===== src/rtl/mem_port_arbiter.sv =====
// Single-port memory arbiter shared by instruction fetch and load/store.
// Each access runs IDLE -> ACCESS (MEM_LAT cycles) -> RESP -> IDLE.
module mem_port_arbiter #(
   parameter int ADDR_W     = 32,
   parameter int DATA_W     = 32,
   parameter int MEM_LAT    = 2,
   parameter int STARVE_MAX = 4
) (
   input  logic              clk,
   input  logic              reset,
   input  logic              if_req,
   input  logic [ADDR_W-1:0] if_addr,
   output logic              if_gnt,
   output logic [DATA_W-1:0] if_rdata,
   output logic              if_done,
   input  logic              d_req,
   input  logic              d_wr,
   input  logic [1:0]        d_size,
   input  logic [ADDR_W-1:0] d_addr,
   input  logic [DATA_W-1:0] d_wdata,
   output logic              d_gnt,
   output logic [DATA_W-1:0] d_rdata,
   output logic              d_done,
   output logic              mem_en,
   output logic              mem_wr,
   output logic [1:0]        mem_size,
   output logic [ADDR_W-1:0] mem_addr,
   output logic [DATA_W-1:0] mem_wdata,
   input  logic [DATA_W-1:0] mem_rdata,
   output logic              busy,
   output logic              stall
);

   localparam int SW = $clog2(STARVE_MAX + 1);
   localparam int CW = (MEM_LAT > 1) ? $clog2(MEM_LAT) : 1;

   typedef enum logic [1:0] {
      IDLE,
      ACCESS,
      RESP
   } stateT;

   stateT         state;
   stateT         nextState;
   logic          ownData;
   logic          latWr;
   logic [CW-1:0] cnt;
   logic [SW-1:0] starveCnt;
   logic          starveFull;
   logic          pickFetch;
   logic          pickData;

   assign starveFull = (starveCnt == SW'(STARVE_MAX));

   // Owner selection, grants, memory strobes and next state.
   always_comb begin
      nextState = state;
      pickFetch = if_req & (~d_req | starveFull);
      pickData  = d_req & ~pickFetch;
      if_gnt    = (state == IDLE) & pickFetch;
      d_gnt     = (state == IDLE) & pickData;
      mem_en    = (state == ACCESS);
      mem_wr    = (state == ACCESS) & latWr;
      if_done   = (state == RESP) & ~ownData;
      d_done    = (state == RESP) & ownData;
      busy      = (state != IDLE);
      stall     = (if_req & ~if_gnt) | (d_req & ~d_gnt);
      unique case (state)
         IDLE:    if (if_gnt | d_gnt) nextState = ACCESS;
         ACCESS:  if (cnt == '0) nextState = RESP;
         RESP:    nextState = IDLE;
         default: nextState = IDLE;
      endcase
   end

   // State, latched request, latency count, read data and starve count.
   always_ff @(posedge clk) begin
      if (reset) begin
         state     <= IDLE;
         ownData   <= 1'b0;
         latWr     <= 1'b0;
         cnt       <= '0;
         starveCnt <= '0;
         mem_size  <= '0;
         mem_addr  <= '0;
         mem_wdata <= '0;
         if_rdata  <= '0;
         d_rdata   <= '0;
      end else begin
         state <= nextState;
         unique case (state)
            IDLE: begin
               if (if_gnt | d_gnt) begin
                  ownData   <= d_gnt;
                  latWr     <= d_gnt & d_wr;
                  mem_size  <= d_gnt ? d_size : 2'd2;
                  mem_addr  <= d_gnt ? d_addr : if_addr;
                  mem_wdata <= d_gnt ? d_wdata : '0;
                  cnt       <= CW'(MEM_LAT - 1);
               end
               if (if_gnt)
                  starveCnt <= '0;
               else if (d_gnt & if_req) begin
                  if (!starveFull) starveCnt <= starveCnt + SW'(1);
               end else if (!if_req)
                  starveCnt <= '0;
            end
            ACCESS: begin
               if (cnt == '0) begin
                  if (!latWr) begin
                     if (ownData) d_rdata  <= mem_rdata;
                     else         if_rdata <= mem_rdata;
                  end
               end else
                  cnt <= cnt - CW'(1);
            end
            default: ;
         endcase
      end
   end

endmodule


===== config.mk =====
export PLATFORM = asap7
export DESIGN_NAME = mem_port_arbiter
export DESIGN_NICKNAME = d
export VERILOG_FILES = /design/src/rtl/mem_port_arbiter.sv
export SDC_FILE = /design/constraint.sdc
export NUM_CORES = 1
export LEC_CHECK = 0
export ABC_AREA = 1
export BUFFER_PORTS_ARGS = -buffer_cell BUFx2_ASAP7_75t_R
export CORE_ASPECT_RATIO = 0.8
export CORE_MARGIN = 2.5
export CORE_UTILIZATION = 30
export CORNER = WC
export DETAILED_ROUTE_END_ITERATION = 12
export SYNTH_ARGS = -nofsm -noshare
export SYNTH_HDL_FRONTEND = slang
export SYNTH_SLANG_ARGS = --single-unit

===== constraint.sdc =====
# times in ps, capacitances in fF
create_clock -name clk -period 400 [get_ports clk]
set_input_delay 60 -clock clk [delete_from_list [all_inputs] [get_ports clk]]
set_output_delay 60 -clock clk [all_outputs]
set_load 10 [all_outputs]

* Word level (Yosys, flattened, before mapping) *
Cells that the tools add are included.

word-level totals
  word-level logic and storage cells = 62
  bits in registers = 138
  input bits = 135
  output and inout port bits = 138

operators by class
  reduce and logical (&&, ||, !) cells = 9
  bitwise logic cells = 21
  mux-type cells = 13
  equality and inequality tests = 7
  $add $sub $neg = 2

operators by type and width
  kind                                                             number
  32-bit 2-to-1 mux                                                2
  3-bit 2-to-1 mux                                                 4
  1-bit AND                                                        11
  4-bit AND reduction                                              2
  1-bit inverter                                                   7
  2-bit 2-to-1 mux                                                 3
  2-bit AND reduction                                              3
  2-bit one-hot mux with 2 select lines                            1
  2-bit nonzero test                                               2
  3-bit by 1-bit adder with 3-bit output, second input constant    1
  3-bit == test, second input constant                             1
  3-bit by 1-bit != test with 1-bit output, second input constant  1
  3-bit != test, second input constant                             1
  1-bit bitwise OR                                                 3
  3-bit AND reduction                                              1
  2-bit by 1-bit == test with 1-bit output, second input constant  1
  2-bit == test, second input constant                             1
  2-bit zero test                                                  1
  1-bit 2-to-1 mux                                                 2
  2-bit by 1-bit != test with 1-bit output, second input constant  1
  2-bit != test, second input constant                             1
  1-bit one-hot mux with 2 select lines                            1
  1-bit subtractor, second input constant                          1

* Longest topological paths before layout *
Gate-level depths: netlist (run 1).

  depth after elaboration = 9
  depth in mapped cells = 7
  depth with buffers taken out = 6

* Worst setup path before layout (run 1) *
Ideal clock, no wire load.

  path kind = flip-flop to flip-flop
  from = register state[1]
  to = register d_rdata[2]
  buffers on the path = 2
  arrival = 407.5 ps
  data required time = 370.1 ps
  setup time = 29.9 ps
  period minus slack after synthesis = 437.4 ps
  stages on the path, launching flop included = 8
  slack = -37.4 ps
  cell sequence = DFFHQNx1 > INVx1 > NOR2x1 > NAND3x1 > BUFx3 > BUFx3 > OAI21x1 > AOI21x1

between the ends
  word-level cells in the longest chain between the ends = 2

ends and longest elaborated chain
  what                                      RTL line  source
  from (decl)                               43        stateT state;
  from (signal assigned)                    90        state <= nextState;
  2-bit by 1-bit == test with 1-bit output  -
  net mem_en                                24        output logic mem_en,
  4-bit AND reduction (no line)             -
  to (signal assigned)                      111       if (ownData) d_rdata <= mem_rdata;
  to (decl)                                 22        output logic [DATA_W-1:0] d_rdata,

The timed path passes the listed nets, and every way through them passes these cells.
A chain may end at the register's enable or synchronous reset.

* Worst setup path in the final report (run 1) *
  from = register state[1]
  to = output stall

between the ends
  word-level cells in the longest chain between the ends = 5
  elaborated cells between the ends (all ways) = 8
  those cells by class = bitwise: 7; reduce/logical: 1

ends and longest elaborated chain
  what                                 RTL line  source
  2-bit zero test *                    60, 61
  1-bit AND, on equally long branches  60, 61
  1-bit inverter                       67        stall = (if_req & ~if_gnt) | (d_req & ~d_gnt);
  1-bit AND                            67
  1-bit bitwise OR *                   67
  to (decl)                            31        output logic stall

Every way passes the cells marked *; elsewhere a longest branch is shown, timed or not.

==> results of run 1 <==
[metrics by stage]
stage / setup TNS [ps] / hold WS, ps
after global placement: 0 / 92.28
after floorplan: 0 / 63.34
after CTS: -129.7 / -40.15
after detailed placement: 0 / 92.88
after global routing: -481.2 / -0.4810
final: -133.2 / 10.27
[routing by layer]
metal | wire [um] | GRT usage [%]
M3 | 1489 | 12.63
M6 | 0 | 0
M4 | 340 | 4.059
M2 | 1072 | 12.25
M7 | 0 | 0
M5 | 296 | 4.105
[cells in the mapped netlist]
| master | number | area, um2 |
|---|---|---|
| AOI21x1 | 166 | 19.36 |
| INVx1 | 142 | 6.211 |
| DFFHQNx1 | 138 | 40.24 |
| OAI21x1 | 98 | 11.43 |
| NAND2x1 | 74 | 6.474 |
| NAND3x1 | 66 | 10.59 |
| BUFx2 | 50 | 3.645 |
| AO21x1 | 34 | 2.974 |
| BUFx3 | 15 | 1.312 |
| AND3x1 | 4 | 0.3499 |
| NOR2x1 | 4 | 0.3499 |
| AND2x2 | 3 | 0.2624 |
| BUFx4f | 2 | 0.2333 |
| BUFx5 | 2 | 0.2333 |
| XOR2x2 | 2 | 0.3208 |
| AO31x2 | 1 | 0.2333 |
| AOI211x1 | 1 | 0.1750 |
| BUFx4 | 1 | 0.1021 |
| INVx3 | 1 | 0.07290 |
| MAJx2 | 1 | 0.1312 |
| NAND2x2 | 1 | 0.1458 |
| OA211x2 | 1 | 0.1166 |
[cell usage in the layout (no fill, tap or decap), types with 2 or more instances in the layout]
cell type and count:
AND2x4 2, AND3x1 3, AO21x1 34, AOI21x1 166, BUFx10 19, BUFx12f 3
BUFx2 562, BUFx24 3, BUFx3 8, BUFx4f 5, BUFx5 4, BUFx6f 20
DFFHQNx1 137, INVx1 140, INVx3 5, INVx6 2, NAND2x1 73, NAND2x2 2
NAND3x1 65, NOR2x1 3, OAI21x1 98, XOR2x2 2
[final cells by class]
cell class	count	area [um2]
Tap cell	122	3.558
Inverter	143	6.386
Sequential cell	138	40.27
Fill cell	1627	187.4
Timing Repair Buffer	600	46.47
Clock buffer	26	5.424
Clock inverter	6	0.4811
Multi-Input combinational cell	456	53.29
[sequential cells by signal, indices dropped and copies added (netlist names)]
register and cells:
mem_wdata 32, ownData 1, starveCnt 3, d_rdata 32, cnt 1, if_rdata 32, mem_size 2, mem_addr 32
state 2, latWr 1
[cell families after synthesis]
| logic type | Yosys count | share of synthesized area, % |
|---|---|---|
| xor gates and xnor gates | 2 | 0.3056 |
| adders and majority gates | 1 | 0.1250 |
| and+or+nand+nor | 152 | 17.31 |
| AOI/OAI and AO/OA | 301 | 32.67 |
| buffers and inverters | 213 | 11.25 |
| DFF | 138 | 38.34 |
[worst register-to-register path, delay by kind of cell (launching register included)]
kind / cells / stage delay, ps
buffers and inverters: 3 / 153
AND/OR/NAND/NOR: 3 / 90
flip-flops: 1 / 86
AO/OA/AOI/OAI: 2 / 49
[how the worst max path moves through the flow]
stage,from,end,slack [ps],cells after the start
2_1_floorplan,state[1]$_SDFFE_PP0P_,d_rdata[2]$_SDFFE_PP0P_,0.2,7
3_3_place_gp,state[0]$_SDFFE_PP0P_,mem_addr[15]$_SDFFE_PP0P_,11,5
3_5_place_dp,state[0]$_SDFFE_PP0P_,mem_addr[12]$_SDFFE_PP0P_,11,5
4_1_cts,state[1]$_SDFFE_PP0P_,d_gnt,-44,5
5_1_grt,state[0]$_SDFFE_PP0P_,d_gnt,-57,5
6_report,state[1]$_SDFFE_PP0P_,stall,-34,5
[where the power goes]
part	switching, uW	total [uW]	internal (uW)
registers	9.71	369	359
clock network	136	362	226
logic	238	361	122
[timing repair]
item / in CTS / in global routing
cloned: 0 / 1
hold buffers: 241 / 36
setup endpoints to repair: 8 / 127
hold endpoints to repair: 133 / 31
setup buffers: 9 / 13
pin swaps: 3 / 1
resized for setup: 29 / 21
==> key figures, run 1 <==
Routing
  • Drt total wl: 3199 um
  • Drt drc: 0
  • Antenna Nets Post-Route: 0
  • Vias: 9118
  • Drt wl/cell: 2.146 um
  • Vias per inst: 6.115
  • Drt pass-1 iters: 4
  • Iteration-0 DRC Markers: 80

Floorplan
  • Core Box Area: 343.3 um2
  • Die area: 563.1 um2
  • Die height: 21.73 um
  • Initial Util: 30.57%
  • Die span in x: 25.91 um
  • Row count: 61
  • I/O pin count: 273

CTS
  • Clk pin slew, worst setup/hold paths: 24 ps
  • Worst-Skew Late Latency: 129 ps
  • Root Driver: BUFx4
  • Clock Tree Buf Depth: 2
  • Total CTS buffers: 17
  • TritonCTS clock tree: built
  • Clk sinks: 138
  • H-tree depth: 4

Critical path
  • FF-to-FF Start: state[1]$_SDFFE_PP0P_
  • FF-to-FF End: mem_wdata[0]$_SDFFE_PP0P_
  • Crit end category: output pin
  • WP buf/inv: 3
  • Slowest library cell on the worst path: DFFHQNx1
  • Largest stage delay, worst path: 87 ps
  • Top cell by count, worst path: BUFx6f
  • Crit start category: register
  • CP Class: register to output pin
  • R2R depth: 8
  • Worst-path maximum fanout: 3
  • Worst path arrival time: 374 ps
  • Critical-path cell list: BUFx3 > BUFx6f > NAND2x2 > MAJx2 > BUFx6f
  • Reg2Reg Setup Slack: -5 ps
  • CP top delay family: buffers and inverters
  • WP data required: 340 ps

Yosys
  • Distinct cells, synth: 22
  • Syn. warnings: 1
  • Number of synthesized register bits: 138
  • Synthesized area per cell: 0.1301 um2
  • Synth Cell Area: 105.0 um2
  • Synthesized netlist cell count: 807
  • Register area share after synthesis: 38.34%
  • Synthesized net count: 942

Place
  • Number of I/O port buffers: 272
  • Post-DP HPWL: 2247 um
  • DP Area: 126.5 um2
  • Gp weighted congestion: 0.5221
  • Placed cell count: 1161
  • Pre-CTS setup slack: 10.76 ps

STA
  • Min Tclk post-route: 434.2 ps
  • Final Setup Violations: 12
  • Max-slew headroom: 47.22%
  • Fin. max-slew vios: 0
  • Unrepaired setup endpoints after global routing: yes
  • Fin Clk Skew: 7.990 ps
  • Final worst slack: -34.16 ps
  • Tcrit/Tclk final: 108.5%
  • Worst-margin pin slew: 168.9 ps
  • Final hold violations: 0
  • Max Fclk: 2303 MHz

Final layout
  • Post-route cell area: 155.9 um2
  • Layout Nets: 1491
  • Area growth from synthesis to layout: 48.51%
  • Antenna cells: 0
  • Post-route insts no fill: 1491
  • Final Util: 45.40%
  • Share of layout cells above drive strength 1: 47.41%

Power and ir drop
  • Pwr/cell area: 7005 mW/mm2
  • Maximum vdd drop: 4271 uV
  • Leakage Power: 1.926 uW
  • Overall Power: 1092 uW

Worst hold path
  • Min-delay src: if_addr[4]
  • Worst Hold End: mem_addr[4]$_SDFFE_PP0P_
  • Hold depth: 5
  • HP Class: primary input to register

Outcome
  • Run status: complete, but fails checks
  • Failing checks: setup timing

Flow run
  • Maxcap violations: 0

Global route
  • Total GRT Usage: 6.684%
  • First-pass GRT wire length: 4760 um
  • Total gr overflow: 0
  • Largest net degree at the start of global routing: 54
  • Vias in the first global route: 8572
(Power assumes the default switching activity.)
==> inputs of run 2 (changes only) <==
--- a/config.mk
+++ b/config.mk
@@ -9,9 +9,11 @@
 export BUFFER_PORTS_ARGS = -buffer_cell BUFx2_ASAP7_75t_R
 export CORE_ASPECT_RATIO = 0.8
 export CORE_MARGIN = 2.5
-export CORE_UTILIZATION = 30
+export CORE_UTILIZATION = 47
 export CORNER = WC
+export CTS_BUF_LIST = BUFx16f_ASAP7_75t_R
 export DETAILED_ROUTE_END_ITERATION = 12
+export PLACE_DENSITY = 0.78
 export SYNTH_ARGS = -nofsm -noshare
 export SYNTH_HDL_FRONTEND = slang
 export SYNTH_SLANG_ARGS = --single-unit
==> run 2 against run 1 <==
The run now ends clean. Critical path depth unchanged. Global-route usage is 1.6 points higher. Final cell count shrank 21%. Count of clock-buffer cells in the layout down 7. Final area fell by 13%. Largest power group is now the clock network. Hold slack worse by 3.7 ps. Utilization grew 17 points.
==> key figures, run 2 (synthesized netlist as in run 1, its figures left out) <==
Final layout
  • Layout fillers: 1144 (was 1627)
  • Commonest non-fill, non-tap cell in the layout: BUFx2 (unchanged)
  • Post-route insts no fill: 1182 (was 1491)
  • Area growth from synthesis to layout: 28.50% (was 48.51%)
  • Layout Nets: 1209 (was 1491)
  • Share of layout cells above drive strength 1: 33.52% (was 47.41%)
  • Most frequent cells in the layout: 281 x BUFx2, 166 x AOI21x1, 140 x INVx1, 137 x DFFHQNx1, 98 x OAI21x1 (was 562 x BUFx2, 166 x AOI21x1, 140 x INVx1, 137 x DFFHQNx1, 98 x OAI21x1)
  • Antenna cells: 0 (unchanged)

Routing
  • M4 Routed Length: 375 um (was 340 um)
  • Drt drc: 0 (unchanged)
  • Iteration-0 DRC Markers: 162 (was 80)
  • Drt wl/cell: 2.314 um (was 2.146 um)
  • M2 wire length: 896 um (was 1072 um)
  • Drt total wl: 2735 um (was 3199 um)
  • Vias per inst: 6.669 (was 6.115)
  • Drt pass-1 iters: 4 (unchanged)
  • Routed M3 length: 1134 um (was 1489 um)
  • Vias: 7883 (was 9118)
  • Antenna Nets Post-Route: 0 (unchanged)

Global route
  • Most used routing layer: M2 (was M3)
  • Total GRT Usage: 8.278% (was 6.684%)
  • Vias in the first global route: 7468 (was 8572)
  • Largest net degree at the start of global routing: 53 (was 54)
  • M4 global-route usage: 5.712% (was 4.059%)
  • M3 Usage GRT: 14.16% (was 12.63%)
  • M2 global-route usage: 15.65% (was 12.25%)
  • Total gr overflow: 0 (unchanged)
  • First-pass GRT wire length: 4199 um (was 4760 um)

STA
  • Hold WS: 6.547 ps (was 10.27 ps)
  • Tcrit/Tclk final: 97.27% (was 108.5%)
  • Min Tclk post-route: 389.1 ps (was 434.2 ps)
  • Worst-margin pin slew: 215.4 ps (was 168.9 ps)
  • Max Fclk: 2570 MHz (was 2303 MHz)
  • Max-slew headroom: 32.70% (was 47.22%)
  • Final Setup Violations: 0 (was 12)
  • Unrepaired setup endpoints after global routing: yes (unchanged)
  • Fin Clk Skew: 6.727 ps (was 7.990 ps)
  • Fin. max-slew vios: 0 (unchanged)
  • Final hold violations: 0 (unchanged)
  • Final worst slack: 10.90 ps (was -34.16 ps)

CTS
  • TritonCTS clock tree: built (unchanged)
  • Clk sinks: 138 (unchanged)
  • Hold-fix buffer count after cts: 0 (was 241)
  • Clock Tree Buf Depth: 2 (unchanged)
  • Root Driver: BUFx16f (was BUFx4)
  • Total CTS buffers: 17 (unchanged)
  • H-tree depth: 4 (unchanged)
  • Clk pin slew, worst setup/hold paths: 17 ps (was 24 ps)
  • Worst-Skew Late Latency: 82 ps (was 129 ps)

Floorplan
  • Die span in x: 21.71 um (was 25.91 um)
  • Initial Util: 48.69% (was 30.57%)
  • Row count: 48 (was 61)
  • I/O pin count: 273 (unchanged)
  • Die height: 18.37 um (was 21.73 um)
  • Die area: 398.7 um2 (was 563.1 um2)
  • Core Box Area: 215.6 um2 (was 343.3 um2)

Place
  • Pre-CTS setup slack: 24.50 ps (was 10.76 ps)
  • Post-DP HPWL: 2163 um (was 2247 um)
  • Number of I/O port buffers: 272 (unchanged)
  • Placed cell count: 1144 (was 1161)
  • Gp weighted congestion: 0.5528 (was 0.5221)

Worst hold path
  • Hold depth: 3 (was 5)
  • Worst Hold End: mem_addr[27]$_SDFFE_PP0P_ (was mem_addr[4]$_SDFFE_PP0P_)
  • Min-delay src: if_addr[27] (was if_addr[4])
  • HP Class: primary input to register (unchanged)

Critical path
  • CP Class: register to output pin (unchanged)
  • FF-to-FF Start: state[1]$_SDFFE_PP0P_ (unchanged)
  • Slowest library cell on the worst path: DFFHQNx1 (unchanged)
  • Reg2Reg Setup Slack: 22 ps (was -5 ps)
  • R2R depth: 7 (was 8)
  • FF-to-FF End: if_rdata[21]$_SDFFE_PP0P_ (was mem_wdata[0]$_SDFFE_PP0P_)
  • WP data required: 340 ps (about the same)
  • Critical-path cell list: AND2x4 > NAND2x2 > AOI21x1 > BUFx6f > BUFx12f (was BUFx3 > BUFx6f > NAND2x2 > MAJx2 > BUFx6f)
  • Crit end category: output pin (unchanged)
  • Worst-path maximum fanout: 5 (was 3)
  • Crit start category: register (unchanged)
  • Worst path arrival time: 329 ps (was 374 ps)
  • Largest stage delay, worst path: 92 ps (was 87 ps)

Power and ir drop
  • Maximum vdd drop: 5569 uV (was 4271 uV)
  • Pwr/cell area: 8219 mW/mm2 (was 7005 mW/mm2)
  • Leakage Power: 1.660 uW (was 1.926 uW)
  • Overall Power: 1109 uW (was 1092 uW)

Outcome
  • Run status: finished, final reports clean (was complete, but fails checks)

Flow run
  • Maxcap violations: 0 (unchanged)
## run 2: changes by cell type in the layout (fill, tap and decap cells not counted), sizes merged
cell,change
BUF,-289
INV,+6
## run 2: through the flow
step / instance area (um2) / TNS (ps) / util [%]
finish: 134.9 / 0 / 62.57
global route: 134.9 / -3.136 / 62.57
global placement: 126.6 / 0 / 58.74
CTS: 134.4 / -12.78 / 62.33
detailed placement: 126.6 / 0 / 58.74
floorplan: 105.0 / 0 / -
## run 2: worst max-delay path, delay by kind of cell (launching register included)
kind                   cells  cell delay (ps)
AOI/OAI and AO/OA          1               22
and+or+nand+nor            2               63
buffers and inverters      2               67
DFF                        1               92
## run 2: worst max-delay path by stage
stage	cells after the start	to	startpoint	slack [ps]
after floorplan	7	d_rdata[2]$_SDFFE_PP0P_	state[1]$_SDFFE_PP0P_	0.2
after global placement	7	if_rdata[18]$_SDFFE_PP0P_	state[1]$_SDFFE_PP0P_	28
after detailed placement	7	if_rdata[21]$_SDFFE_PP0P_	state[1]$_SDFFE_PP0P_	24
after CTS	5	d_gnt	state[1]$_SDFFE_PP0P_	-13
after global routing	5	d_gnt	state[1]$_SDFFE_PP0P_	-3
final	5	d_gnt	state[1]$_SDFFE_PP0P_	11
## run 2: power breakdown
group	switching [uW]	internal, uW	leakage (uW)	total [uW]
combinational	223	91.1	1.14	316
sequential	9.85	361	0.367	371
clock	156	266	0.152	422
## run 2: layout make-up
class	instances	area, um2	share of cell area, %
well taps	96	2.799	2.075
flip-flops and latches	138	40.27	29.86
clock inverters	12	1.079	0.7999
repair buffers	318	25.18	18.67
clock buffers	19	6.094	4.518
multi-input cells	456	53.09	39.36
inverters	143	6.371	4.724
## run 2: metal layers
layer  share of wire, %  vias up
M1                    -     3127
M2                   33     4030
M3                   41      511
M4                   14      211
M5                   12        4
M6                    0        0
M7                    0        -
## run 2: timing repair
item	4_1_cts	5_1_grt
setup endpoints to repair	6	6
setup buffers	2	5
pin swaps	1	0
resized for setup	11	6
